This design was run with a modified .lib file in place of the original IHP SG13G2 PDK's. Gate delays, capacitances and power were changed (see the excerpt below), so these are not the results of the original IHP SG13G2. The PDK's .lef, .gds and wire RC files are unchanged.

**src/rtl/alu_seq_pkg.sv**
```systemverilog
// Shared definitions for the alu_seq command sequencer: FSM states,
// ALU op encodings and the saturating response-counter helper.
package alu_seq_pkg;

   typedef enum logic [1:0] {
      IDLE  = 2'd0,
      ISSUE = 2'd1,
      CAPT  = 2'd2,
      RESP  = 2'd3
   } state_e;

   localparam logic OP_ADD = 1'b0;
   localparam logic OP_SUB = 1'b1;

   localparam int EQ_CNT_W = 8;

   // Increment that sticks at all-ones instead of wrapping.
   function automatic logic [EQ_CNT_W-1:0] sat_inc(input logic [EQ_CNT_W-1:0] v);
      return (v == {EQ_CNT_W{1'b1}}) ? v : v + 1'b1;
   endfunction

endpackage

```
**src/rtl/alu_seq_fifo.sv**
```systemverilog
// Command FIFO for alu_seq. Pointer-based circular buffer with one extra
// pointer bit to tell full from empty. Push is ignored when full, pop is
// ignored when empty; full/empty depend on occupancy only.
module alu_seq_fifo #(
   parameter int W     = 33,
   parameter int DEPTH = 2
) (
   input  logic         clk,
   input  logic         rst,
   input  logic         push,
   input  logic [W-1:0] wdata,
   input  logic         pop,
   output logic [W-1:0] rdata,
   output logic         full,
   output logic         empty
);

   localparam int AW = $clog2(DEPTH);

   logic [W-1:0] mem_q [DEPTH];
   logic [AW:0]  wr_ptr_q, wr_ptr_d;
   logic [AW:0]  rd_ptr_q, rd_ptr_d;
   logic         push_ok, pop_ok;

   assign empty   = (wr_ptr_q == rd_ptr_q);
   assign full    = (wr_ptr_q[AW] != rd_ptr_q[AW]) &&
                    (wr_ptr_q[AW-1:0] == rd_ptr_q[AW-1:0]);
   assign push_ok = push && !full;
   assign pop_ok  = pop && !empty;
   assign rdata   = mem_q[rd_ptr_q[AW-1:0]];

   // Pointer advance; push and pop in the same cycle both take effect.
   always_comb begin
      wr_ptr_d = wr_ptr_q;
      rd_ptr_d = rd_ptr_q;
      if (push_ok) wr_ptr_d = wr_ptr_q + 1'b1;
      if (pop_ok)  rd_ptr_d = rd_ptr_q + 1'b1;
   end

   // Pointer registers; reset empties the FIFO.
   always_ff @(posedge clk or posedge rst) begin
      if (rst) begin
         wr_ptr_q <= '0;
         rd_ptr_q <= '0;
      end else begin
         wr_ptr_q <= wr_ptr_d;
         rd_ptr_q <= rd_ptr_d;
      end
   end

   // Storage write on accepted push.
   always_ff @(posedge clk or posedge rst) begin
      if (rst) begin
         for (int i = 0; i < DEPTH; i++) mem_q[i] <= '0;
      end else if (push_ok) begin
         mem_q[wr_ptr_q[AW-1:0]] <= wdata;
      end
   end

endmodule

```
**src/rtl/alu_seq.sv**
```systemverilog
// alu_seq: queues add/subtract commands, drives them one at a time into an
// external combinational ALU, captures the result and hands it out on a
// valid/ready response port. Counts delivered "equal" (zero-difference)
// responses in a saturating 8-bit counter.
// Optional feature macro ALU_SEQ_ACC_EN: per-command cmd_acc flag selects an
// accumulator (last delivered result) as the first ALU operand.
module alu_seq
   import alu_seq_pkg::*;
#(
   parameter int WIDTH      = 16,
   parameter int FIFO_DEPTH = 2
) (
   input  logic                clk,
   input  logic                rst,
   input  logic                cmd_valid,
   output logic                cmd_ready,
   input  logic                cmd_op,
   input  logic [WIDTH-1:0]    cmd_a,
   input  logic [WIDTH-1:0]    cmd_b,
`ifdef ALU_SEQ_ACC_EN
   input  logic                cmd_acc,
`endif
   output logic [WIDTH-1:0]    alu_in1,
   output logic [WIDTH-1:0]    alu_in2,
   output logic                alu_op,
   input  logic [WIDTH-1:0]    alu_result,
   input  logic                alu_diff,
   output logic                rsp_valid,
   input  logic                rsp_ready,
   output logic [WIDTH-1:0]    rsp_result,
   output logic                rsp_diff,
   output logic [EQ_CNT_W-1:0] eq_count
);

`ifdef ALU_SEQ_ACC_EN
   localparam int ENT_W = 2*WIDTH + 2;
`else
   localparam int ENT_W = 2*WIDTH + 1;
`endif

   state_e               state_q, state_d;
   logic [WIDTH-1:0]     alu_in1_q, alu_in1_d;
   logic [WIDTH-1:0]     alu_in2_q, alu_in2_d;
   logic                 alu_op_q, alu_op_d;
   logic                 rsp_valid_q, rsp_valid_d;
   logic [WIDTH-1:0]     rsp_result_q, rsp_result_d;
   logic                 rsp_diff_q, rsp_diff_d;
   logic [EQ_CNT_W-1:0]  eq_count_q, eq_count_d;

   logic                 fifo_push, fifo_pop, fifo_full, fifo_empty;
   logic [ENT_W-1:0]     push_data, head_data;
   logic                 head_op;
   logic [WIDTH-1:0]     head_a, head_b, head_in1;
   logic                 load;

`ifdef ALU_SEQ_ACC_EN
   logic [WIDTH-1:0]     acc_q, acc_d;
   logic                 head_acc;
   assign push_data = {cmd_acc, cmd_op, cmd_a, cmd_b};
   assign {head_acc, head_op, head_a, head_b} = head_data;
   // acc_d already reflects a handshake on this edge, so a command issued
   // back-to-back with the previous response sees that response's result.
   assign head_in1 = head_acc ? acc_d : head_a;
`else
   assign push_data = {cmd_op, cmd_a, cmd_b};
   assign {head_op, head_a, head_b} = head_data;
   assign head_in1  = head_a;
`endif

   assign cmd_ready = !fifo_full;
   assign fifo_push = cmd_valid && cmd_ready;
   assign fifo_pop  = load;

   alu_seq_fifo #(
      .W     (ENT_W),
      .DEPTH (FIFO_DEPTH)
   ) u_fifo (
      .clk   (clk),
      .rst   (rst),
      .push  (fifo_push),
      .wdata (push_data),
      .pop   (fifo_pop),
      .rdata (head_data),
      .full  (fifo_full),
      .empty (fifo_empty)
   );

   // Sequencer next-state: issue head, wait a cycle, capture, hold response.
   always_comb begin
      state_d      = state_q;
      alu_in1_d    = alu_in1_q;
      alu_in2_d    = alu_in2_q;
      alu_op_d     = alu_op_q;
      rsp_valid_d  = rsp_valid_q;
      rsp_result_d = rsp_result_q;
      rsp_diff_d   = rsp_diff_q;
      eq_count_d   = eq_count_q;
      load         = 1'b0;
`ifdef ALU_SEQ_ACC_EN
      acc_d        = acc_q;
`endif
      case (state_q)
         IDLE: begin
            if (!fifo_empty) begin
               load    = 1'b1;
               state_d = ISSUE;
            end
         end
         ISSUE: begin
            state_d = CAPT;
         end
         CAPT: begin
            rsp_result_d = alu_result;
            rsp_diff_d   = alu_diff;
            rsp_valid_d  = 1'b1;
            state_d      = RESP;
         end
         RESP: begin
            if (rsp_ready) begin
               rsp_valid_d = 1'b0;
               if (rsp_diff_q) eq_count_d = sat_inc(eq_count_q);
`ifdef ALU_SEQ_ACC_EN
               acc_d = rsp_result_q;
`endif
               if (!fifo_empty) begin
                  load    = 1'b1;
                  state_d = ISSUE;
               end else begin
                  state_d = IDLE;
               end
            end
         end
         default: state_d = IDLE;
      endcase
      if (load) begin
         alu_in1_d = head_in1;
         alu_in2_d = head_b;
         alu_op_d  = head_op;
      end
   end

   // State and datapath registers, all cleared by reset.
   always_ff @(posedge clk or posedge rst) begin
      if (rst) begin
         state_q      <= IDLE;
         alu_in1_q    <= '0;
         alu_in2_q    <= '0;
         alu_op_q     <= OP_ADD;
         rsp_valid_q  <= 1'b0;
         rsp_result_q <= '0;
         rsp_diff_q   <= 1'b0;
         eq_count_q   <= '0;
      end else begin
         state_q      <= state_d;
         alu_in1_q    <= alu_in1_d;
         alu_in2_q    <= alu_in2_d;
         alu_op_q     <= alu_op_d;
         rsp_valid_q  <= rsp_valid_d;
         rsp_result_q <= rsp_result_d;
         rsp_diff_q   <= rsp_diff_d;
         eq_count_q   <= eq_count_d;
      end
   end

`ifdef ALU_SEQ_ACC_EN
   // Accumulator: last delivered result.
   always_ff @(posedge clk or posedge rst) begin
      if (rst) acc_q <= '0;
      else     acc_q <= acc_d;
   end
`endif

   assign alu_in1    = alu_in1_q;
   assign alu_in2    = alu_in2_q;
   assign alu_op     = alu_op_q;
   assign rsp_valid  = rsp_valid_q;
   assign rsp_result = rsp_result_q;
   assign rsp_diff   = rsp_diff_q;
   assign eq_count   = eq_count_q;

endmodule

```
**config.mk**
```make
export PLATFORM = ihp-sg13g2
export DESIGN_NAME = alu_seq
export DESIGN_NICKNAME = d
export VERILOG_FILES = /design/src/rtl/alu_seq_pkg.sv /design/src/rtl/alu_seq_fifo.sv /design/src/rtl/alu_seq.sv
export SDC_FILE = /design/constraint.sdc
export NUM_CORES = 1
export LEC_CHECK = 0
export BUFFER_PORTS_ARGS = -buffer_cell sg13g2_buf_2
export CAP_MARGIN = 20
export CORE_ASPECT_RATIO = 1.1
export CORE_MARGIN = 20
export CORE_UTILIZATION = 55
export CTS_BUF_LIST = sg13g2_buf_8 sg13g2_buf_16
export DETAILED_ROUTE_END_ITERATION = 6
export HOLD_SLACK_MARGIN = 0.05
export LIB_FILES = /design/modified/sg13g2_stdcell_typ_1p20V_25C.lib
export PLACE_DENSITY = 0.82
export SLEW_MARGIN = 20
export SYNTH_ARGS = -nofsm -noshare
export SYNTH_HDL_FRONTEND = slang
export SYNTH_SLANG_ARGS = --single-unit
export TNS_END_PERCENT = 50
```
**constraint.sdc**
```tcl
create_clock -name clk -period 1.9 [get_ports clk]
set_clock_uncertainty 0.2 [all_clocks]
set_input_delay 0.38 -clock clk [delete_from_list [all_inputs] [get_ports clk]]
set_output_delay 0.38 -clock clk [all_outputs]
set_load 0.005 [all_outputs]
```
**ihp-sg13g2_excerpts/config.mk**
```make
# Excerpt of ihp-sg13g2/config.mk
# The design's config.mk overrides what is set with ?=.
export DONT_USE_CELLS += \
sg13g2_lgcp_1 \
sg13g2_sighold \
sg13g2_slgcp_1 \
sg13g2_dfrbp_2
export CORE_MARGIN ?= 17.5
export PLACE_DENSITY ?= 0.65
export MIN_ROUTING_LAYER    ?= Metal2
export MAX_ROUTING_LAYER    ?= Metal5
```
**ihp-sg13g2_excerpts/tech.lef**
```lef
# Excerpt of ihp-sg13g2/lef/sg13g2_tech.lef
LAYER Metal2
  TYPE ROUTING ;
  DIRECTION VERTICAL ;
  PITCH 0.48 ;
  WIDTH 0.20 ;
END Metal2
LAYER Metal3
  TYPE ROUTING ;
  DIRECTION HORIZONTAL ;
  PITCH 0.42 ;
  WIDTH 0.20 ;
END Metal3
LAYER Metal4
  TYPE ROUTING ;
  DIRECTION VERTICAL ;
  PITCH 0.48 ;
  WIDTH 0.20 ;
END Metal4
LAYER Metal5
  TYPE ROUTING ;
  DIRECTION HORIZONTAL ;
  PITCH 0.42 ;
  WIDTH 0.20 ;
END Metal5
# Excerpt of ihp-sg13g2/lef/sg13g2_stdcell.lef
SITE CoreSite
  CLASS CORE ;
  SIZE 0.48 BY 3.78 ;
END CoreSite
```
**ihp-sg13g2_excerpts/setRC.tcl**
```tcl
# Excerpt of ihp-sg13g2/setRC.tcl
# kohm/um and pF/um, for estimates until the routed wires are extracted.
set_layer_rc -layer Metal2 -resistance 2.53519E-03 -capacitance 1.69121E-04
set_layer_rc -layer Metal3 -resistance 1.54329E-03 -capacitance 1.82832E-04
set_layer_rc -layer Metal4 -resistance 6.31424E-04 -capacitance 1.66454E-04
set_layer_rc -layer Metal5 -resistance 6.84051E-04 -capacitance 8.57431E-05
set_wire_rc -signal -resistance 2.07259E-03 -capacitance 1.73072E-04
set_wire_rc -clock -resistance 2.48603E-03 -capacitance 1.44812E-04
```
**ihp-sg13g2_excerpts/modified/cells.lib**
```liberty
/* modified .lib (not the original values) */
/* An excerpt, not the whole library; the values are the modified ones that the flow read. Cells:
   for some kinds of gate, the type with the most instances after synthesis of run 1. It also covers
   part of the worst setup path after layout of run 1. Some of that path's arcs have their delay
   table, with only the index points near the path's slews and loads. The other tables are samples,
   cut to their first index points. Everything else is left out. */
/* /design/modified/sg13g2_stdcell_typ_1p20V_25C.lib (modified) */
library (sg13g2_stdcell_typ_1p20V_25C) {
  delay_model : table_lookup;
  capacitive_load_unit (1,pf);
  leakage_power_unit : "1pW";
  time_unit : "1ns";
  voltage_unit : "1V";
  nom_voltage : 1.2;
  power_lut_template (POWER_7x7ds1) {
    variable_1 : input_transition_time;
    variable_2 : total_output_net_capacitance;
  }
  lu_table_template (TIMING_DELAY_7x7ds1) {
    variable_1 : input_net_transition;
    variable_2 : total_output_net_capacitance;
  }
  power_lut_template (passive_POWER_7x1ds1) {
    variable_1 : input_transition_time;
  }
  cell (sg13g2_a21oi_1) {
    area : 9.072;
    cell_leakage_power : 183.163;
    pin (Y) {
      direction : "output";
      function : "!((A1*A2)+B1)";
      timing () {
        related_pin : "A1";
        timing_sense : negative_unate;
        timing_type : combinational;
        cell_rise (TIMING_DELAY_7x7ds1) {
          index_1 ("0.0186, 0.0966");
          index_2 ("0.001, 0.0234, 0.039");
          values ( \
            "0.0431574, 0.164407, 0.247237", \
            "0.066836, 0.194269, 0.277489" \
          );
        }
      }
    }
    pin (A1) {
      direction : "input";
      capacitance : 0.00204947;
      rise_capacitance : 0.00203043;
      fall_capacitance : 0.00206851;
    }
    pin (A2) {
      direction : "input";
      capacitance : 0.00207365;
      rise_capacitance : 0.00210516;
      fall_capacitance : 0.00204215;
    }
    pin (B1) {
      direction : "input";
      capacitance : 0.00195724;
      rise_capacitance : 0.00200518;
      fall_capacitance : 0.0019093;
    }
  }
  cell (sg13g2_and4_1) {
    area : 14.5152;
    cell_leakage_power : 188.367;
    pin (X) {
      direction : "output";
      function : "(A*B*C*D)";
      timing () {
        related_pin : "A";
        timing_sense : positive_unate;
        timing_type : combinational;
        cell_rise (TIMING_DELAY_7x7ds1) {
          index_1 ("0.0186, 0.0966, 0.174");
          index_2 ("0.001, 0.0234");
          values ( \
            "0.0864751, 0.149454", \
            "0.109334, 0.172834", \
            "0.128003, 0.1922" \
          );
        }
      }
    }
    pin (A) {
      direction : "input";
      capacitance : 0.00168254;
      rise_capacitance : 0.00167304;
      fall_capacitance : 0.00169203;
    }
    pin (B) {
      direction : "input";
      capacitance : 0.00177201;
      rise_capacitance : 0.00179648;
      fall_capacitance : 0.00174753;
    }
    pin (C) {
      direction : "input";
      capacitance : 0.00176874;
      rise_capacitance : 0.00179983;
      fall_capacitance : 0.00173766;
    }
    pin (D) {
      direction : "input";
      capacitance : 0.0017744;
      rise_capacitance : 0.00181218;
      fall_capacitance : 0.0017366;
    }
  }
  cell (sg13g2_buf_2) {
    area : 9.072;
    cell_leakage_power : 167.021;
    pin (X) {
      direction : "output";
      function : "A";
      timing () {
        related_pin : "A";
        timing_sense : positive_unate;
        timing_type : combinational;
        cell_fall (TIMING_DELAY_7x7ds1) {
          index_1 ("0.0186, 0.0966");
          index_2 ("0.001, 0.0468, 0.078");
          values ( \
            "0.0372391, 0.0747665, 0.0962007", \
            "0.0593705, 0.0976909, 0.119177" \
          );
        }
      }
      internal_power () {
        related_pin : "A";
        rise_power (POWER_7x7ds1) {
          index_1 ("0.0186, 0.0966");
          index_2 ("0.001, 0.0468");
          values ( \
            "0.0145703, 0.0160489", \
            "0.0141732, 0.0152766" \
          );
        }
      }
    }
    pin (A) {
      direction : "input";
      capacitance : 0.00222637;
      rise_capacitance : 0.00226355;
      fall_capacitance : 0.00218919;
    }
  }
  cell (sg13g2_dfrbpq_1) {
    area : 48.9888;
    cell_leakage_power : 541.147;
    pin (Q) {
      direction : "output";
      function : "IQ";
      timing () {
        related_pin : "CLK";
        timing_sense : non_unate;
        timing_type : rising_edge;
        cell_rise (TIMING_DELAY_7x7ds1) {
          index_1 ("0.0186, 0.0966");
          index_2 ("0.0234, 0.039, 0.0648, 0.108");
          values ( \
            "0.161736, 0.193357, 0.245822, 0.333087", \
            "0.189582, 0.221288, 0.273492, 0.360815" \
          );
        }
      }
    }
    pin (CLK) {
      direction : "input";
      capacitance : 0.00196647;
      rise_capacitance : 0.00210824;
      fall_capacitance : 0.00180108;
      internal_power () {
        rise_power (passive_POWER_7x1ds1) {
          index_1 ("0.0186, 0.0966");
          values ( \
            "0.00983165, 0.00948784" \
          );
        }
      }
    }
    pin (D) {
      direction : "input";
      capacitance : 0.00100793;
      rise_capacitance : 0.00100077;
      fall_capacitance : 0.0010151;
    }
    pin (RESET_B) {
      direction : "input";
      capacitance : 0.00361153;
      rise_capacitance : 0.00361858;
      fall_capacitance : 0.00360565;
    }
    ff (IQ,IQN) {
      clear : "RESET_B'";
      clocked_on : "CLK";
      next_state : "D";
    }
  }
  cell (sg13g2_inv_1) {
    area : 5.4432;
    cell_leakage_power : 71.1936;
    pin (Y) {
      direction : "output";
      function : "!(A)";
      timing () {
        related_pin : "A";
        timing_sense : negative_unate;
        timing_type : combinational;
        cell_rise (TIMING_DELAY_7x7ds1) {
          index_1 ("0.0186, 0.0966, 0.174");
          index_2 ("0.001, 0.0234, 0.039");
          values ( \
            "0.0129558, 0.053485, 0.0807263", \
            "0.025095, 0.0802488, 0.108575", \
            "0.0311594, 0.101449, 0.133079" \
          );
        }
      }
    }
    pin (A) {
      direction : "input";
      capacitance : 0.00266673;
      rise_capacitance : 0.00271486;
      fall_capacitance : 0.00261861;
    }
  }
  cell (sg13g2_mux2_1) {
    area : 18.144;
    cell_leakage_power : 211.852;
    pin (X) {
      direction : "output";
      function : "(!S*A0)+(S*A1)";
      timing () {
        related_pin : "A0";
        timing_sense : positive_unate;
        timing_type : combinational;
        cell_rise (TIMING_DELAY_7x7ds1) {
          index_1 ("0.0186, 0.0966");
          index_2 ("0.001, 0.0234, 0.039");
          values ( \
            "0.0590995, 0.111927, 0.145133", \
            "0.0856657, 0.138743, 0.172021" \
          );
        }
      }
      internal_power () {
        related_pin : "S";
        rise_power (POWER_7x7ds1) {
          index_1 ("0.0186, 0.0966, 0.174");
          index_2 ("0.001, 0.0234");
          values ( \
            "0.0137967, 0.0143752", \
            "0.0136579, 0.014207", \
            "0.0136104, 0.014052" \
          );
        }
      }
    }
    pin (A0) {
      direction : "input";
      capacitance : 0.00233566;
      rise_capacitance : 0.00237133;
      fall_capacitance : 0.00229999;
    }
    pin (A1) {
      direction : "input";
      capacitance : 0.00242307;
      rise_capacitance : 0.0024586;
      fall_capacitance : 0.00238755;
    }
    pin (S) {
      direction : "input";
      capacitance : 0.00424226;
      rise_capacitance : 0.00428114;
      fall_capacitance : 0.00420339;
    }
  }
  cell (sg13g2_nand2_1) {
    area : 7.2576;
    pin (Y) {
      direction : "output";
      function : "!(A*B)";
      timing () {
        related_pin : "B";
        timing_sense : negative_unate;
        timing_type : combinational;
        cell_fall (TIMING_DELAY_7x7ds1) {
          index_1 ("0.0966, 0.174");
          index_2 ("0.001, 0.0234, 0.039");
          values ( \
            "0.0525311, 0.145253, 0.201985", \
            "0.0650947, 0.172796, 0.232322" \
          );
        }
      }
    }
    pin (A) {
      direction : "input";
      capacitance : 0.00239532;
      rise_capacitance : 0.00242994;
      fall_capacitance : 0.0023607;
    }
    pin (B) {
      direction : "input";
      capacitance : 0.00247184;
      rise_capacitance : 0.0025697;
      fall_capacitance : 0.00237397;
    }
  }
  cell (sg13g2_nand4_1) {
    area : 10.8864;
    cell_leakage_power : 134.611;
    pin (Y) {
      direction : "output";
      function : "!(A*B*C*D)";
    }
    pin (A) {
      direction : "input";
      capacitance : 0.00238295;
      rise_capacitance : 0.00240905;
      fall_capacitance : 0.00235685;
    }
    pin (B) {
      direction : "input";
      capacitance : 0.00249858;
      rise_capacitance : 0.00257879;
      fall_capacitance : 0.00241836;
    }
    pin (C) {
      direction : "input";
      capacitance : 0.00251413;
      rise_capacitance : 0.00260489;
      fall_capacitance : 0.00242337;
    }
    pin (D) {
      direction : "input";
      capacitance : 0.00248945;
      rise_capacitance : 0.00259065;
      fall_capacitance : 0.00238826;
    }
  }
  cell (sg13g2_nor3_1) {
    area : 9.072;
    cell_leakage_power : 132.167;
    pin (Y) {
      direction : "output";
      function : "!(A+B+C)";
      timing () {
        related_pin : "A";
        timing_sense : negative_unate;
        timing_type : combinational;
        cell_rise (TIMING_DELAY_7x7ds1) {
          index_1 ("0.0186, 0.0966, 0.174");
          index_2 ("0.001, 0.0234");
          values ( \
            "0.052969, 0.190165", \
            "0.0706146, 0.209059", \
            "0.081331, 0.224031" \
          );
        }
      }
    }
    pin (A) {
      direction : "input";
      capacitance : 0.00216791;
      rise_capacitance : 0.00213849;
      fall_capacitance : 0.00219731;
    }
    pin (B) {
      direction : "input";
      capacitance : 0.00217603;
      rise_capacitance : 0.00216911;
      fall_capacitance : 0.00218295;
    }
    pin (C) {
      direction : "input";
      capacitance : 0.00208711;
      rise_capacitance : 0.00214285;
      fall_capacitance : 0.00203136;
    }
  }
  cell (sg13g2_o21ai_1) {
    area : 9.072;
    cell_leakage_power : 143.103;
    pin (Y) {
      direction : "output";
      function : "!((A1+A2)*B1)";
      timing () {
        related_pin : "A1";
        timing_sense : negative_unate;
        timing_type : combinational;
        cell_rise (TIMING_DELAY_7x7ds1) {
          index_1 ("0.0186, 0.0966");
          index_2 ("0.001, 0.0234, 0.039");
          values ( \
            "0.0407733, 0.136412, 0.2019", \
            "0.0581625, 0.15618, 0.22184" \
          );
        }
      }
    }
    pin (A1) {
      direction : "input";
      capacitance : 0.00276467;
      rise_capacitance : 0.00284063;
      fall_capacitance : 0.00268871;
    }
    pin (A2) {
      direction : "input";
      capacitance : 0.00273929;
      rise_capacitance : 0.00289258;
      fall_capacitance : 0.002586;
    }
    pin (B1) {
      direction : "input";
      capacitance : 0.0026319;
      rise_capacitance : 0.00270569;
      fall_capacitance : 0.0025581;
    }
  }
  cell (sg13g2_or2_1) {
    area : 9.072;
    cell_leakage_power : 127.533;
    pin (X) {
      direction : "output";
      function : "(A+B)";
      timing () {
        related_pin : "A";
        timing_sense : positive_unate;
        timing_type : combinational;
        cell_rise (TIMING_DELAY_7x7ds1) {
          index_1 ("0.0186, 0.0966");
          index_2 ("0.001, 0.0234");
          values ( \
            "0.0310017, 0.0672876", \
            "0.0514417, 0.0880154" \
          );
        }
      }
    }
    pin (A) {
      direction : "input";
      capacitance : 0.00172812;
      rise_capacitance : 0.00172151;
      fall_capacitance : 0.00173473;
    }
    pin (B) {
      direction : "input";
      capacitance : 0.00160798;
      rise_capacitance : 0.00164427;
      fall_capacitance : 0.00157169;
    }
  }
  cell (sg13g2_xnor2_1) {
    area : 14.5152;
    cell_leakage_power : 200.61;
    pin (Y) {
      direction : "output";
      function : "!(A^B)";
      timing () {
        related_pin : "A";
        timing_sense : non_unate;
        timing_type : combinational;
        cell_rise (TIMING_DELAY_7x7ds1) {
          index_1 ("0.0186, 0.0966, 0.174");
          index_2 ("0.001, 0.0234");
          values ( \
            "0.0364454, 0.124898", \
            "0.0548983, 0.146451", \
            "0.0663616, 0.165066" \
          );
        }
      }
    }
    pin (A) {
      direction : "input";
      capacitance : 0.00382282;
      rise_capacitance : 0.00384539;
      fall_capacitance : 0.00380025;
    }
    pin (B) {
      direction : "input";
      capacitance : 0.00346005;
      rise_capacitance : 0.00347453;
      fall_capacitance : 0.00344557;
    }
  }
}
```
The following results are with the modified .lib, not the original.
* Word level (Yosys, flattened, before mapping)
Cells that the tools add are included.
Cells by class: equal/unequal tests 9, mux-type cells 15, order comparisons 3, bitwise logic cells 3, $add $sub $neg 3, reduce and logical (&&, ||, !) cells 12
Operators with widths (number):
- $mux W33 | 4
- $bwmux W66 | 1
- $demux W33 S1 | 1
- $add A8 B1 Y8 const B | 1
- $eq A8 B8 Y1 const B | 1
- $pmux W2 S4 | 1
- $logic_and A1 B1 Y1 | 5
- $add A2 B1 Y2 const B | 2
- $eq A2 B2 Y1 const B | 2
- $ge A2 B2 Y1 const B | 2
- $mux W1 | 4
- $mux W2 | 2
- $ne A2 B2 Y1 const B | 2
- $not A1 Y2 | 2
- $pmux W1 S2 | 2
- $reduce_and A2 Y1 | 2
- $reduce_and A4 Y1 | 1
- $eq A2 B1 Y1 const B | 1
- $eq A2 B2 Y1 | 1
- $logic_not A1 Y1 | 2
- $logic_not A2 Y1 | 1
- $lt A2 B1 Y1 const B | 1
- $reduce_bool A2 Y1 | 1
- $eq A1 B1 Y1 | 1
- 2 further kinds | 2
Word-level totals: input port bits 54, output and inout bits 60, logic and storage cells 57, register bits after elaboration 131

* Depth between registers and ports, before layout
Gate-level depths: netlist of run 1.
depth in word-level cells 6, gate-level depth with buffers 6, depth with buffers taken out 3

* Hierarchy
Synthesis of run 1 repeated with hierarchy kept, for this count alone.
Second synthesis, totals: cell total of the unflattened synthesis 363, area, all modules 10213.2 um2
By module, submodules not included:
- alu_seq_fifo | area an instance 5780.7 um2, sequential area each 3429.2 um2, cells each 206, instances 1
- alu_seq | area an instance 4432.5 um2, sequential area each 2988.3 um2, cells each 157, instances 1

* Least setup slack after synthesis of run 1
Ideal clock, no wire load.
kind input-to-reg, start point input port rsp_ready, end point register alu_in1_q[0], in the netlist alu_in1[0], setup slack 0.854 ns, arrival time 0.759 ns, library setup time 0.087 ns, stages 5, data required time 1.613 ns, path buffers 2, path through nand3_1 -> a22oi_1 -> buf_4 -> buf_16 -> mux2_1
Between the ends: cells in the longest elaborated chain, start to end 2
Ends and longest elaborated chain:
- start, declared | line alu_seq.sv:29 | input logic rsp_ready,
- $mux W1 | line alu_seq.sv:119 | if (rsp_ready) begin
- $pmux W1 S2 | line alu_seq.sv:102 | case (state_q)
- end signal, assigned | line alu_seq.sv:155 | alu_in1_q <= alu_in1_d;
- end, declared | line alu_seq.sv:42 | logic [WIDTH-1:0] alu_in1_q, alu_in1_d;
Every way passes these cells. A chain may end at the register's enable or synchronous reset.

* Worst setup path after layout of run 1
start point register u_fifo.rd_ptr_q[0], end point output port cmd_ready
Between the ends: cells in the longest elaborated chain, start to end 3
Ends and longest elaborated chain:
- start, declared | line alu_seq_fifo.sv:22 | logic [AW:0] rd_ptr_q, rd_ptr_d;
- start signal, assigned | line alu_seq_fifo.sv:47 | rd_ptr_q <= rd_ptr_d;
- $eq A1 B1 Y1 | line alu_seq_fifo.sv:27 | (wr_ptr_q[AW-1:0] == rd_ptr_q[AW-1:0]);
- $logic_and A1 B1 Y1 | line alu_seq_fifo.sv:26 | assign full = (wr_ptr_q[AW] != rd_ptr_q[AW]) &&
- $logic_not A1 Y1 | line alu_seq.sv:70 | assign cmd_ready = !fifo_full;
- end, declared | line alu_seq.sv:16 | output logic cmd_ready,
Every way passes these cells.

* The excerpt's cells in the synthesized netlist of run 1
Cells by type:
- mux2_1 | number 153, total area 2776.0 um2
- dfrbpq_1 | number 131, total area 6417.5 um2
- buf_2 | number 11, total area 99.8 um2
- inv_1 | number 7, total area 38.1 um2
- nand4_1 | number 5, total area 54.4 um2
- nand2_1 | number 5, total area 36.3 um2
- xnor2_1 | number 4, total area 58.1 um2
- a21oi_1 | number 4, total area 36.3 um2
- o21ai_1 | number 4, total area 36.3 um2
- nor3_1 | number 3, total area 27.2 um2
- and4_1 | number 2, total area 29.0 um2
- or2_1 | number 2, total area 18.1 um2
- types not in the excerpt (15) | number 30, total area 446.3 um2
- total | number 361, total area 10073.5 um2

* Worst setup path after layout of run 1, arc by arc
Loads are pin plus wire capacitance. Wire resistance can move a delay away from a plain table lookup.
Launch: kind reg-to-output, launch clock arrival 0.1926 ns
Arc by arc:
- dfrbpq_1 | timing arc CLK to Q, transitions rise to rise, wire delay to the input 0.0000 ns, slew at the input 0.0140 ns, fanout 7, load capacitance 0.0490 pF, arc delay 0.2111 ns, arrival at the output 0.4037 ns
- xnor2_1 | timing arc A to Y, transitions rise to rise, wire delay to the input 0.0008 ns, slew at the input 0.1486 ns, fanout 6, load capacitance 0.0229 pF, arc delay 0.1568 ns, arrival at the output 0.5614 ns
- nand2_1 | timing arc B to Y, transitions rise to fall, wire delay to the input 0.0003 ns, slew at the input 0.1451 ns, fanout 1, load capacitance 0.0032 pF, arc delay 0.0705 ns, arrival at the output 0.6322 ns
- buf_2 | timing arc A to X, transitions fall to fall, wire delay to the input 0.0000 ns, slew at the input 0.0394 ns, fanout 1, load capacitance 0.0152 pF, arc delay 0.0547 ns, arrival at the output 0.6869 ns
End of the path: arrival time 0.6873 ns, data required time 1.3200 ns, setup slack 0.6327 ns

The following results are with the modified .lib, not the original.
==> metrics.txt, run 1 <==
# TYPE chip_impl_metric gauge
chip_impl_metric{name="postLayoutCellArea",unit="mm2"} 0.01451
chip_impl_metric{name="critPathRequiredTime",unit="ns"} 1.32
chip_impl_metric{name="post_cts.resized_instances",unit=""} 0
chip_impl_metric{name="num_cts_buffers",unit=""} 49
chip_impl_metric{name="via_count",unit=""} 4018
chip_impl_metric{name="grt_start_max_net_pins",unit=""} 17
chip_impl_metric{name="num-nets-final",unit=""} 719
chip_impl_metric{name="number_of_nets_still_failing_antenna_checks_after_routing",unit=""} 0
chip_impl_info{name="crit_path_start",value="u_fifo.rd_ptr_q[0]"} 1
chip_impl_metric{name="fp-row-count",unit=""} 36
chip_impl_metric{name="floorplan.tapcells",unit=""} 0
chip_impl_metric{name="maxSlewViolCount",unit=""} 0
chip_impl_metric{name="grt_residual_overflow",unit=""} 0
chip_impl_metric{name="start_util",unit=""} 0.5755
chip_impl_metric{name="synthToLayoutAreaGrowth",unit="%"} 44.06
chip_impl_metric{name="drt-vias-per-instance",unit=""} 6.033
chip_impl_metric{name="yosys.cell_types.count",unit=""} 27
chip_impl_info{name="min_from",value="u_fifo.mem_q[33]"} 1
chip_impl_metric{name="worstPathArrival",unit="ns"} 0.69
chip_impl_metric{name="power_leakage",unit="nW"} 352.2
chip_impl_metric{name="post-place-cells",unit=""} 499
chip_impl_metric{name="synth-seq-area-share",unit=""} 0.6371
chip_impl_metric{name="timing.final.setup_violations",unit=""} 0
chip_impl_metric{name="nFillCells",unit=""} 527
chip_impl_metric{name="floorplan.die.width",unit="um"} 169.0
chip_impl_metric{name="power.combinational.fraction",unit=""} 0.377
chip_impl_metric{name="number_of_top_level_pins",unit=""} 114
chip_impl_info{name="synth_area_leaders",value="dfrbpq_1 (64%), mux2_1 (28%), buf_16 (1.8%)"} 1
chip_impl_metric{name="final_period_minus_worst_setup_slack",unit="ns"} 1.267
chip_impl_metric{name="clock_transition_at_path_regs",unit="ns"} 0.01
chip_impl_info{name="root_buffer",value="buf_8"} 1
chip_impl_metric{name="post_synth.cell_area_avg",unit="um2"} 27.90
chip_impl_metric{name="power-per-cell-area",unit="mW/mm2"} 1122
chip_impl_metric{name="ys_ff_latch",unit=""} 131
chip_impl_metric{name="final_hold_viol_count",unit=""} 0
chip_impl_metric{name="wirelength",unit="um"} 21340
chip_impl_metric{name="clk_latency",unit="ns"} 0.19
chip_impl_metric{name="synth_cells",unit=""} 361
chip_impl_metric{name="instances_no_fill",unit=""} 666
chip_impl_metric{name="total_switching_power",unit="W"} 0.002607
chip_impl_metric{name="final_worst_path_period_share",unit=""} 0.6670
chip_impl_metric{name="slew_headroom",unit=""} 0.8828
chip_impl_metric{name="switching_share",unit=""} 0.1601
chip_impl_metric{name="numPortBuffers",unit=""} 113
chip_impl_metric{name="n_antenna_cell",unit=""} 0
chip_impl_info{name="synth_top_flop_cell",value="dfrbpq_1"} 1
chip_impl_metric{name="worst_vdd_ir",unit="mV"} 16.33
chip_impl_metric{name="drtPass1Iterations",unit=""} 4
chip_impl_metric{name="grt_pass1_wl",unit="um"} 32600
chip_impl_info{name="hp-class",value="reg -> reg"} 1
chip_impl_metric{name="cp_max_fo",unit=""} 7
chip_impl_metric{name="routedWlPerCell",unit="um"} 32.04
chip_impl_info{name="setup_repair_after_global_routing_missed_its_margin",value="no"} 1
chip_impl_metric{name="die_h",unit="um"} 181.9
chip_impl_metric{name="clock_tree_sinks",unit=""} 131
chip_impl_info{name="violations",value="fanout limit"} 1
chip_impl_metric{name="gpl.final_weighted_congestion",unit=""} 0.5219
chip_impl_info{name="status",value="finished, violations left"} 1
chip_impl_metric{name="core-area",unit="mm2"} 0.01751
chip_impl_metric{name="cts_max_level",unit=""} 5
chip_impl_metric{name="drt_drc_violations_left",unit=""} 0
chip_impl_metric{name="mappedNetlistArea",unit="mm2"} 0.01007
chip_impl_metric{name="synth_top_cell_area_share",unit=""} 0.6371
chip_impl_metric{name="sequentialPowerShare",unit=""} 0.341
chip_impl_info{name="worst-setup-path-type",value="reg -> out"} 1
chip_impl_info{name="cts_tree",value="built"} 1
chip_impl_info{name="critical_path.endpoint_type",value="output port"} 1
chip_impl_metric{name="track_usage",unit=""} 0.09497
chip_impl_info{name="post-synth-top-count-cell",value="mux2_1"} 1
chip_impl_metric{name="max_cap_viols",unit=""} 0
chip_impl_metric{name="synth.yosys.warnings",unit=""} 1
chip_impl_metric{name="clockBufferDepth",unit=""} 3
chip_impl_metric{name="antenna_violations_before_repair",unit=""} 0
chip_impl_info{name="regToRegStartpoint",value="u_fifo.rd_ptr_q[0]"} 1
chip_impl_metric{name="drv_fanout",unit=""} 1
chip_impl_metric{name="floorplan.die_area",unit="mm2"} 0.03075
chip_impl_metric{name="drtIter0Drc",unit=""} 191
chip_impl_metric{name="postSynthNetCount",unit=""} 415
chip_impl_metric{name="post-route-util",unit=""} 0.8290
chip_impl_info{name="synth_top_cell_by_area",value="dfrbpq_1"} 1
chip_impl_info{name="startpoint_type",value="flip-flop"} 1
chip_impl_metric{name="drive_above_1_share",unit=""} 0.2538
chip_impl_metric{name="cts.repair_timing.setup_buffer_count",unit=""} 0
chip_impl_metric{name="internal_power",unit="W"} 0.01367
chip_impl_metric{name="detailed_place.area",unit="mm2"} 0.01111
chip_impl_metric{name="timing_worst_slew_pin_value",unit="ns"} 0.2938
chip_impl_metric{name="tns",unit="ns"} 0
chip_impl_metric{name="maximum_clock_frequency",unit="GHz"} 0.7891
chip_impl_metric{name="via_count_of_the_first_global_routing_pass",unit=""} 4454
chip_impl_metric{name="clockPowerShare",unit=""} 0.282
chip_impl_metric{name="post-dp-hpwl",unit="um"} 13030
chip_impl_info{name="most_instantiated_cells_after_synthesis",value="mux2_1 (153), dfrbpq_1 (131), buf_2 (11), inv_1 (7), buf_1 (6)"} 1
[flip-flops by register name, indices dropped and copies added (netlist names)]
| name | count |
|---|---|
| alu_in1 | 16 |
| alu_in2 | 16 |
| alu_op | 1 |
| eq_count | 8 |
| rsp_diff | 1 |
| rsp_result | 16 |
| rsp_valid | 1 |
| state_q | 2 |
| u_fifo.mem_q | 66 |
| u_fifo.rd_ptr_q | 2 |
| u_fifo.wr_ptr_q | 2 |
[critical path, stage by stage, from the launching register on]
cell and delay (ns):
dfrbpq_1 0.21, xnor2_1 0.16, nand2_1 0.07, buf_2 0.05
[metal layers]
layer,wire [um],GRT usage
Metal2,12640,0.2606
Metal5,11,0
Metal4,332,0
Metal3,8353,0.1340
[cell families after synthesis]
kind of cell | share of synthesized area
compound gates | 0.01098
xor+xnor | 0.01009
buf+inv | 0.03746
flops | 0.6371
mux | 0.2756
simple gates | 0.02882
[cell usage in the layout, fill, tap and decap left out, types with 4 or more instances in the layout]
cell type and count:
mux2_1 153, dfrbpq_1 131, buf_2 120, dlygate4sd3_1 115, buf_1 40, buf_8 33, buf_16 16, inv_1 10
nand2_1 5, nand4_1 5, xnor2_1 4, o21ai_1 4, a21oi_1 4
[power by group through the flow]
stage	clock [W]	combinational, W	sequential (W)
global route	0.00475	0.00646	0.00565
global placement	0	0.00392	0.00553
floorplan	0	0.00328	0.00541
finish	0.00459	0.00614	0.00555
CTS	0.00460	0.00604	0.00550
detailed placement	0	0.00399	0.00558
[path summary, 6_finish.rpt]
path                       slack, ns          endpoint  cells past startpoint
min reg2reg                     0.04  u_fifo.mem_q[33]                      1
min                             0.04  u_fifo.mem_q[33]                      1
max in group asynchronous       0.83    rsp_result[12]                      6
min in group asynchronous       0.19  u_fifo.mem_q[50]                      2
max reg2reg                     0.67        alu_in1[5]                      5
max                             0.63         cmd_ready                      3
[stage by stage]
stage | hold slack (ns) | worst slack, ns | power, W
finish | 0.04066 | 0.6327 | 0.01628
global route | 0.05385 | 0.5770 | 0.01686
global placement | -0.007261 | 0.5301 | 0.009448
CTS | 0.04153 | 0.6284 | 0.01613
detailed placement | -0.005839 | 0.5049 | 0.009571
floorplan | -0.01682 | 0.1967 | 0.008687
[repair_timing]
action | in CTS | in global routing
hold buffers | 111 | 4
setup endpoints to repair | 0 | 0
endpoints found under the hold margin | 120 | 4
[layout make-up]
class                   instances  area, um2  area share
clock buffers                  49       1504      0.1037
flip-flops and latches        131       6418      0.4422
inverters                       7      38.10    0.002626
repair buffers                275       3257      0.2244
clock inverters                 3      16.33    0.001125
multi-input cells             201       3279      0.2259
Note: power is estimated with default switching activity, not from simulation.
==> run 2: changes to the inputs <==
--- a/config.mk
+++ b/config.mk
@@ -9,12 +9,12 @@
 export CAP_MARGIN = 20
 export CORE_ASPECT_RATIO = 1.1
 export CORE_MARGIN = 20
-export CORE_UTILIZATION = 55
+export CORE_UTILIZATION = 50
 export CTS_BUF_LIST = sg13g2_buf_8 sg13g2_buf_16
 export DETAILED_ROUTE_END_ITERATION = 6
 export HOLD_SLACK_MARGIN = 0.05
 export LIB_FILES = /design/modified/sg13g2_stdcell_typ_1p20V_25C.lib
-export PLACE_DENSITY = 0.82
+export PLACE_DENSITY = 0.78
 export SLEW_MARGIN = 20
 export SYNTH_ARGS = -nofsm -noshare
 export SYNTH_HDL_FRONTEND = slang
==> constraint.sdc (replaced) <==
create_clock -name clk -period 1.1 [get_ports clk]
set_clock_uncertainty 0.2 [all_clocks]
set_input_delay 0.22 -clock clk [delete_from_list [all_inputs] [get_ports clk]]
set_output_delay 0.22 -clock clk [all_outputs]
set_load 0.005 [all_outputs]
The following results are with the modified .lib, not the original.
==> metrics.txt, run 2 (synthesized netlist as in run 1, its figures left out) <==
# TYPE chip_impl_metric gauge
chip_impl_metric{name="clk_latency",unit="ns"} 0.20
chip_impl_metric{name="fp-row-count",unit=""} 38
chip_impl_metric{name="drt_drc_violations_left",unit=""} 0
chip_impl_info{name="regMostFlops",value="u_fifo.mem_q"} 1
chip_impl_metric{name="cp_max_fo",unit=""} 7
chip_impl_metric{name="number_of_top_level_pins",unit=""} 114
chip_impl_metric{name="start_util",unit=""} 0.5199
chip_impl_metric{name="power_leakage",unit="nW"} 424.7
chip_impl_metric{name="critPathRequiredTime",unit="ns"} 1.00
chip_impl_metric{name="cts_max_level",unit=""} 5
chip_impl_metric{name="worstPathArrival",unit="ns"} 0.96
chip_impl_metric{name="post-route-worst-setup-slack",unit="ns"} 0.03734
chip_impl_info{name="cts_tree",value="built"} 1
chip_impl_metric{name="number_of_nets_still_failing_antenna_checks_after_routing",unit=""} 0
chip_impl_metric{name="n_antenna_cell",unit=""} 0
chip_impl_info{name="status",value="finished, violations left"} 1
chip_impl_metric{name="power-per-cell-area",unit="mW/mm2"} 1854
chip_impl_metric{name="via_count",unit=""} 4179
chip_impl_metric{name="slew_headroom",unit=""} 0.8996
chip_impl_metric{name="drt-vias-per-instance",unit=""} 5.717
chip_impl_metric{name="final_worst_path_period_share",unit=""} 0.9661
chip_impl_metric{name="via_count_of_the_first_global_routing_pass",unit=""} 4303
chip_impl_metric{name="tns",unit="ns"} 0
chip_impl_metric{name="numPortBuffers",unit=""} 113
chip_impl_metric{name="antenna_violations_before_repair",unit=""} 0
chip_impl_metric{name="routedWlPerCell",unit="um"} 30.93
chip_impl_metric{name="drv_fanout",unit=""} 1
chip_impl_metric{name="total_power",unit="W"} 0.02876
chip_impl_metric{name="core-area",unit="mm2"} 0.01937
chip_impl_metric{name="num-nets-final",unit=""} 784
chip_impl_metric{name="maximum_clock_frequency",unit="GHz"} 0.9410
chip_impl_metric{name="drtPass1Iterations",unit=""} 4
chip_impl_metric{name="dp_slack",unit="ns"} 0.01994
chip_impl_metric{name="max_cap_viols",unit=""} 0
chip_impl_info{name="critical_path.endpoint_type",value="flip-flop"} 1
chip_impl_metric{name="wirelength",unit="um"} 22610
chip_impl_info{name="worst-setup-path-type",value="reg -> reg"} 1
chip_impl_metric{name="worst_vdd_ir",unit="mV"} 33.42
chip_impl_metric{name="crit_path_max_incr_delay",unit="ns"} 0.23
chip_impl_info{name="most_common_library_cell_in_the_layout_ignoring_fill_and_taps",value="dlygate4sd3_1"} 1
chip_impl_metric{name="floorplan.die.width",unit="um"} 175.3
chip_impl_metric{name="grt_pass1_wl",unit="um"} 31900
chip_impl_metric{name="grt_residual_overflow",unit=""} 0
chip_impl_metric{name="clock_tree_sinks",unit=""} 131
chip_impl_info{name="setup_repair_after_global_routing_missed_its_margin",value="yes"} 1
chip_impl_info{name="hp-class",value="reg -> reg"} 1
chip_impl_metric{name="die_h",unit="um"} 188.9
chip_impl_info{name="startpoint_type",value="flip-flop"} 1
chip_impl_metric{name="final_period_minus_worst_setup_slack",unit="ns"} 1.063
chip_impl_metric{name="floorplan.tapcells",unit=""} 0
chip_impl_info{name="root_buffer",value="buf_8"} 1
chip_impl_info{name="mostFrequentLayoutCells",value="dlygate4sd3_1 (170), mux2_1 (153), dfrbpq_1 (129)"} 1
chip_impl_metric{name="largest_reg_flops",unit=""} 66
chip_impl_metric{name="nFillCells",unit=""} 625
chip_impl_info{name="cp_slowest_cell",value="dlygate4sd3_1"} 1
chip_impl_metric{name="instances_no_fill",unit=""} 731
chip_impl_metric{name="final_hold_viol_count",unit=""} 0
chip_impl_metric{name="post-dp-hpwl",unit="um"} 13210
chip_impl_metric{name="post-place-cells",unit=""} 505
chip_impl_metric{name="timing.final.setup_violations",unit=""} 0
chip_impl_metric{name="track_usage",unit=""} 0.08552
chip_impl_metric{name="clock_transition_at_path_regs",unit="ns"} 0.01
chip_impl_info{name="violations",value="fanout limit"} 1
chip_impl_info{name="cell_breakdown_of_the_critical_path",value="xnor2_1 -> o21ai_1 -> buf_4 -> mux2_1 -> dlygate4sd3_1"} 1
chip_impl_metric{name="floorplan.die_area",unit="mm2"} 0.03311
chip_impl_metric{name="gpl.final_weighted_congestion",unit=""} 0.5284
chip_impl_metric{name="maxSlewViolCount",unit=""} 0
chip_impl_metric{name="drive_above_1_share",unit=""} 0.2449
chip_impl_metric{name="clockBufferDepth",unit=""} 3
chip_impl_metric{name="grt_start_max_net_pins",unit=""} 17
chip_impl_metric{name="drtIter0Drc",unit=""} 193
chip_impl_metric{name="num_cts_buffers",unit=""} 49
chip_impl_metric{name="synthToLayoutAreaGrowth",unit="%"} 54.03
chip_impl_metric{name="timing_worst_slew_pin_value",unit="ns"} 0.2518
## run 2: cell count changes in the layout (fill, tap and decap cells not counted), moves of 2 or more
cell,previous run,this run
dfrbpq_1,131,129
dfrbpq_2,0,2
buf_1,40,45
buf_2,120,123
buf_4,0,2
dlygate4sd3_1,115,170
## run 2: metrics by stage
step	instance area, um2	util	hold slack (ns)
after floorplan	10080	-	-0.01682
after global placement	11160	0.5762	-0.007715
after detailed placement	11160	0.5762	-0.003510
after CTS	14510	0.7491	0.01441
after global routing	15520	0.8009	0.05001
final	15520	0.8009	0.02976
## run 2: final cells by class
class	count	area, um2	share of cell area
repair buffers	340	4248	0.2737
clock inverters	3	16.33	0.001052
multi-input cells	201	3288	0.2119
inverters	7	39.92	0.002573
clock buffers	49	1504	0.09694
flip-flops and latches	131	6421	0.4138
## run 2: worst max-delay path, delay by kind of cell, from the launching register on
kind,cells,cell delay [ns]
buffers and inverters,2,0.32
flip-flops,1,0.13
multiplexers,1,0.12
XOR/XNOR,1,0.11
AO/OA/AOI/OAI,1,0.08
## run 2: path summary, 6_finish.rpt
check                                   startpoint          endpoint  slack (ns)  depth (start not counted)
min in group asynchronous                      rst        alu_in2[0]        0.09                          3
worst max-delay path            u_fifo.rd_ptr_q[1]  u_fifo.mem_q[64]        0.04                          5
worst min-delay path                    alu_in1[0]        alu_in1[0]        0.03                          1
max in group asynchronous                      rst  u_fifo.mem_q[47]        0.44                          4
worst min register to register          alu_in1[0]        alu_in1[0]        0.03                          1
worst max register to register  u_fifo.rd_ptr_q[1]  u_fifo.mem_q[64]        0.04                          5
## run 2: where the power goes
part           switching (W)  internal [W]
logic                0.00228       0.00892
registers           0.000823       0.00877
clock network        0.00153       0.00643
total                0.00463        0.0241
## run 2: timing repair
item,CTS,global route
hold buffers,112,58
gates resized for setup,0,8
hold endpoints to repair,126,58
endpoints found under the setup margin,0,45
setup buffers,0,4
## run 2: routing by layer
metal | track usage | wire length (um) | vias up | part of all wire
Metal3 | 0.1121 | 8254 | 62 | 0.37
Metal4 | 0.001083 | 534 | 0 | 0.024
Metal5 | 0 | 0 | - | 0
Metal1 | - | - | 2140 | -
Metal2 | 0.2447 | 13820 | 1977 | 0.61
==> run 3: changes to the inputs <==
==> constraint.sdc (replaced) <==
create_clock -name clk -period 1.1 [get_ports clk]
set_clock_uncertainty 0.2 [all_clocks]
set_input_delay 0 -clock clk [delete_from_list [all_inputs] [get_ports clk]]
set_output_delay 0 -clock clk [all_outputs]
set_load 0.005 [all_outputs]
The following results are with the modified .lib, not the original.
==> metrics.txt, run 3 (synthesized netlist as in run 1, its figures left out) <==
# TYPE chip_impl_metric gauge
chip_impl_metric{name="antenna_violations_before_repair",unit=""} 0
chip_impl_metric{name="core-area",unit="mm2"} 0.01937
chip_impl_metric{name="wl_metal2",unit="um"} 14040
chip_impl_metric{name="worst_vdd_ir",unit="mV"} 29.24
chip_impl_metric{name="timing_worst_slew_pin_value",unit="ns"} 0.2274
chip_impl_info{name="cts_tree",value="built"} 1
chip_impl_metric{name="total_switching_power",unit="W"} 0.004674
chip_impl_metric{name="floorplan.tapcells",unit=""} 0
chip_impl_metric{name="via_count_of_the_first_global_routing_pass",unit=""} 4292
chip_impl_metric{name="final_hold_viol_count",unit=""} 0
chip_impl_metric{name="drive_above_1_share",unit=""} 0.2221
chip_impl_metric{name="wirelength",unit="um"} 23210
chip_impl_metric{name="critPathRequiredTime",unit="ns"} 1.01
chip_impl_metric{name="post-route-util",unit=""} 0.8417
chip_impl_metric{name="final_period_minus_worst_setup_slack",unit="ns"} 1.092
chip_impl_metric{name="fp-row-count",unit=""} 38
chip_impl_metric{name="grt_residual_overflow",unit=""} 0
chip_impl_info{name="cp_slowest_cell",value="dlygate4sd3_1"} 1
chip_impl_metric{name="post-dp-hpwl",unit="um"} 13000
chip_impl_metric{name="worst-path-buf-inv",unit=""} 2
chip_impl_metric{name="drtIter0Drc",unit=""} 303
chip_impl_metric{name="start_util",unit=""} 0.5199
chip_impl_metric{name="clock_transition_at_path_regs",unit="ns"} 0.01
chip_impl_metric{name="die_h",unit="um"} 188.9
chip_impl_metric{name="switching_share",unit=""} 0.1623
chip_impl_metric{name="power.combinational.fraction",unit=""} 0.391
chip_impl_metric{name="metal3RoutedLength",unit="um"} 8563
chip_impl_info{name="crit_path_start",value="state_q[1]"} 1
chip_impl_metric{name="crit_path_max_incr_delay",unit="ns"} 0.23
chip_impl_info{name="min_from",value="alu_in1[9]"} 1
chip_impl_info{name="cell_breakdown_of_the_critical_path",value="nor2b_2 -> buf_1 -> mux2_1 -> dlygate4sd3_1"} 1
chip_impl_info{name="mostFrequentLayoutCells",value="dlygate4sd3_1 (220), mux2_1 (153), dfrbpq_1 (131)"} 1
chip_impl_metric{name="gpl.final_weighted_congestion",unit=""} 0.5241
chip_impl_metric{name="grt_start_max_net_pins",unit=""} 17
chip_impl_metric{name="clock_tree_sinks",unit=""} 131
chip_impl_metric{name="clockPowerShare",unit=""} 0.276
chip_impl_metric{name="drt_drc_violations_left",unit=""} 0
chip_impl_metric{name="slew_headroom",unit=""} 0.9093
chip_impl_metric{name="internal_power",unit="W"} 0.02412
chip_impl_metric{name="floorplan.die.width",unit="um"} 175.3
chip_impl_metric{name="cp_max_fo",unit=""} 8
chip_impl_info{name="crit_family",value="buffers and inverters"} 1
chip_impl_metric{name="final_worst_path_period_share",unit=""} 0.9924
chip_impl_metric{name="power-per-cell-area",unit="mW/mm2"} 1766
chip_impl_metric{name="synthToLayoutAreaGrowth",unit="%"} 61.89
chip_impl_metric{name="drt-vias-per-instance",unit=""} 5.703
chip_impl_metric{name="detailed_place.area",unit="mm2"} 0.01114
chip_impl_metric{name="max_cap_viols",unit=""} 0
chip_impl_info{name="most_common_library_cell_in_the_layout_ignoring_fill_and_taps",value="dlygate4sd3_1"} 1
chip_impl_metric{name="grt_pass1_wl",unit="um"} 30660
chip_impl_metric{name="sequentialPowerShare",unit=""} 0.333
chip_impl_metric{name="nFillCells",unit=""} 532
chip_impl_metric{name="num-nets-final",unit=""} 832
chip_impl_info{name="critical_path.endpoint_type",value="flip-flop"} 1
chip_impl_info{name="worst-setup-path-type",value="reg -> reg"} 1
chip_impl_metric{name="post-place-cells",unit=""} 503
chip_impl_metric{name="clk_latency",unit="ns"} 0.19
chip_impl_metric{name="timing.hold.ws",unit="ns"} 0.03483
chip_impl_info{name="hp-class",value="reg -> reg"} 1
chip_impl_metric{name="routedWlPerCell",unit="um"} 29.79
chip_impl_metric{name="power_leakage",unit="nW"} 398.5
chip_impl_info{name="startpoint_type",value="flip-flop"} 1
chip_impl_metric{name="n_antenna_cell",unit=""} 0
chip_impl_metric{name="maxSlewViolCount",unit=""} 0
chip_impl_info{name="regMostFlops",value="u_fifo.mem_q"} 1
chip_impl_metric{name="drtPass1Iterations",unit=""} 4
chip_impl_metric{name="numPortBuffers",unit=""} 113
chip_impl_info{name="status",value="finished, violations left"} 1
chip_impl_metric{name="instances_no_fill",unit=""} 779
chip_impl_info{name="regToRegStartpoint",value="state_q[1]"} 1
chip_impl_metric{name="largest_reg_flops",unit=""} 66
chip_impl_metric{name="timing.final.setup_violations",unit=""} 0
chip_impl_metric{name="drv_fanout",unit=""} 1
chip_impl_metric{name="via_count",unit=""} 4443
chip_impl_metric{name="track_usage",unit=""} 0.08170
chip_impl_metric{name="clockBufferDepth",unit=""} 3
chip_impl_metric{name="maximum_clock_frequency",unit="GHz"} 0.9160
chip_impl_metric{name="wl_metal4",unit="um"} 600
chip_impl_info{name="root_buffer",value="buf_8"} 1
chip_impl_info{name="violations",value="fanout limit"} 1
chip_impl_metric{name="number_of_top_level_pins",unit=""} 114
chip_impl_metric{name="cts_max_level",unit=""} 5
chip_impl_metric{name="number_of_nets_still_failing_antenna_checks_after_routing",unit=""} 0
chip_impl_metric{name="floorplan.die_area",unit="mm2"} 0.03311
chip_impl_metric{name="postLayoutCellArea",unit="mm2"} 0.01631
chip_impl_metric{name="worstPathArrival",unit="ns"} 1.00
chip_impl_metric{name="num_cts_buffers",unit=""} 49
## run 3: power groups by stage
stage / combinational [W] / sequential (W) / clock, W
2_1_floorplan: 0.00566 / 0.00934 / 0
3_3_place_gp: 0.00686 / 0.00952 / 0
3_5_place_dp: 0.00696 / 0.00960 / 0
4_1_cts: 0.00843 / 0.00957 / 0.00792
5_1_grt: 0.0118 / 0.00977 / 0.00821
6_report: 0.0113 / 0.00959 / 0.00794
## run 3: layout make-up
class	count	area (um2)	share of cell area
clock buffers	49	1504	0.09223
clock inverters	3	16.33	0.001001
inverters	7	39.92	0.002448
multi-input cells	201	3288	0.2016
flip-flops and latches	131	6418	0.3935
repair buffers	388	5042	0.3092
## run 3: repair_timing
item	4_1_cts	5_1_grt
resized for setup	0	5
hold buffers	114	106
setup endpoints to repair	0	58
setup buffers	0	4
hold endpoints to repair	242	183
## run 3: per-layer routing
metal | track usage | up-vias | part of all wire
Metal2 | 0.2273 | 2122 | 0.61
Metal4 | 0.001354 | 0 | 0.026
Metal5 | 0 | - | 0
Metal3 | 0.1119 | 81 | 0.37
Metal1 | - | 2240 | -
## run 3: path summary, 6_finish.rpt
path | to | cells after the start | slack (ns)
max reg2reg | rsp_result[11] | 4 | 0.008
max in group asynchronous | eq_count[0] | 7 | 0.12
min in group asynchronous | u_fifo.mem_q[49] | 4 | 0.25
max | rsp_result[11] | 4 | 0.008
min reg2reg | alu_in1[9] | 1 | 0.03
min | alu_in1[9] | 1 | 0.03
## run 3: worst reg2reg max path: stages, from the launching register on
cell	delay, ns
dfrbpq_1	0.18
nor2b_2	0.13
buf_1	0.12
mux2_1	0.14
dlygate4sd3_1	0.23
## run 3: per-stage QoR
step           setup WS [ns]  TNS (ns)  power, W
2_1_floorplan         0.2293         0   0.01500
4_1_cts             0.008014         0   0.02593
3_5_place_dp         0.08734         0   0.01656
5_1_grt             -0.01702  -0.07313   0.02982
3_3_place_gp          0.1119         0   0.01638
6_report            0.008324         0   0.02879
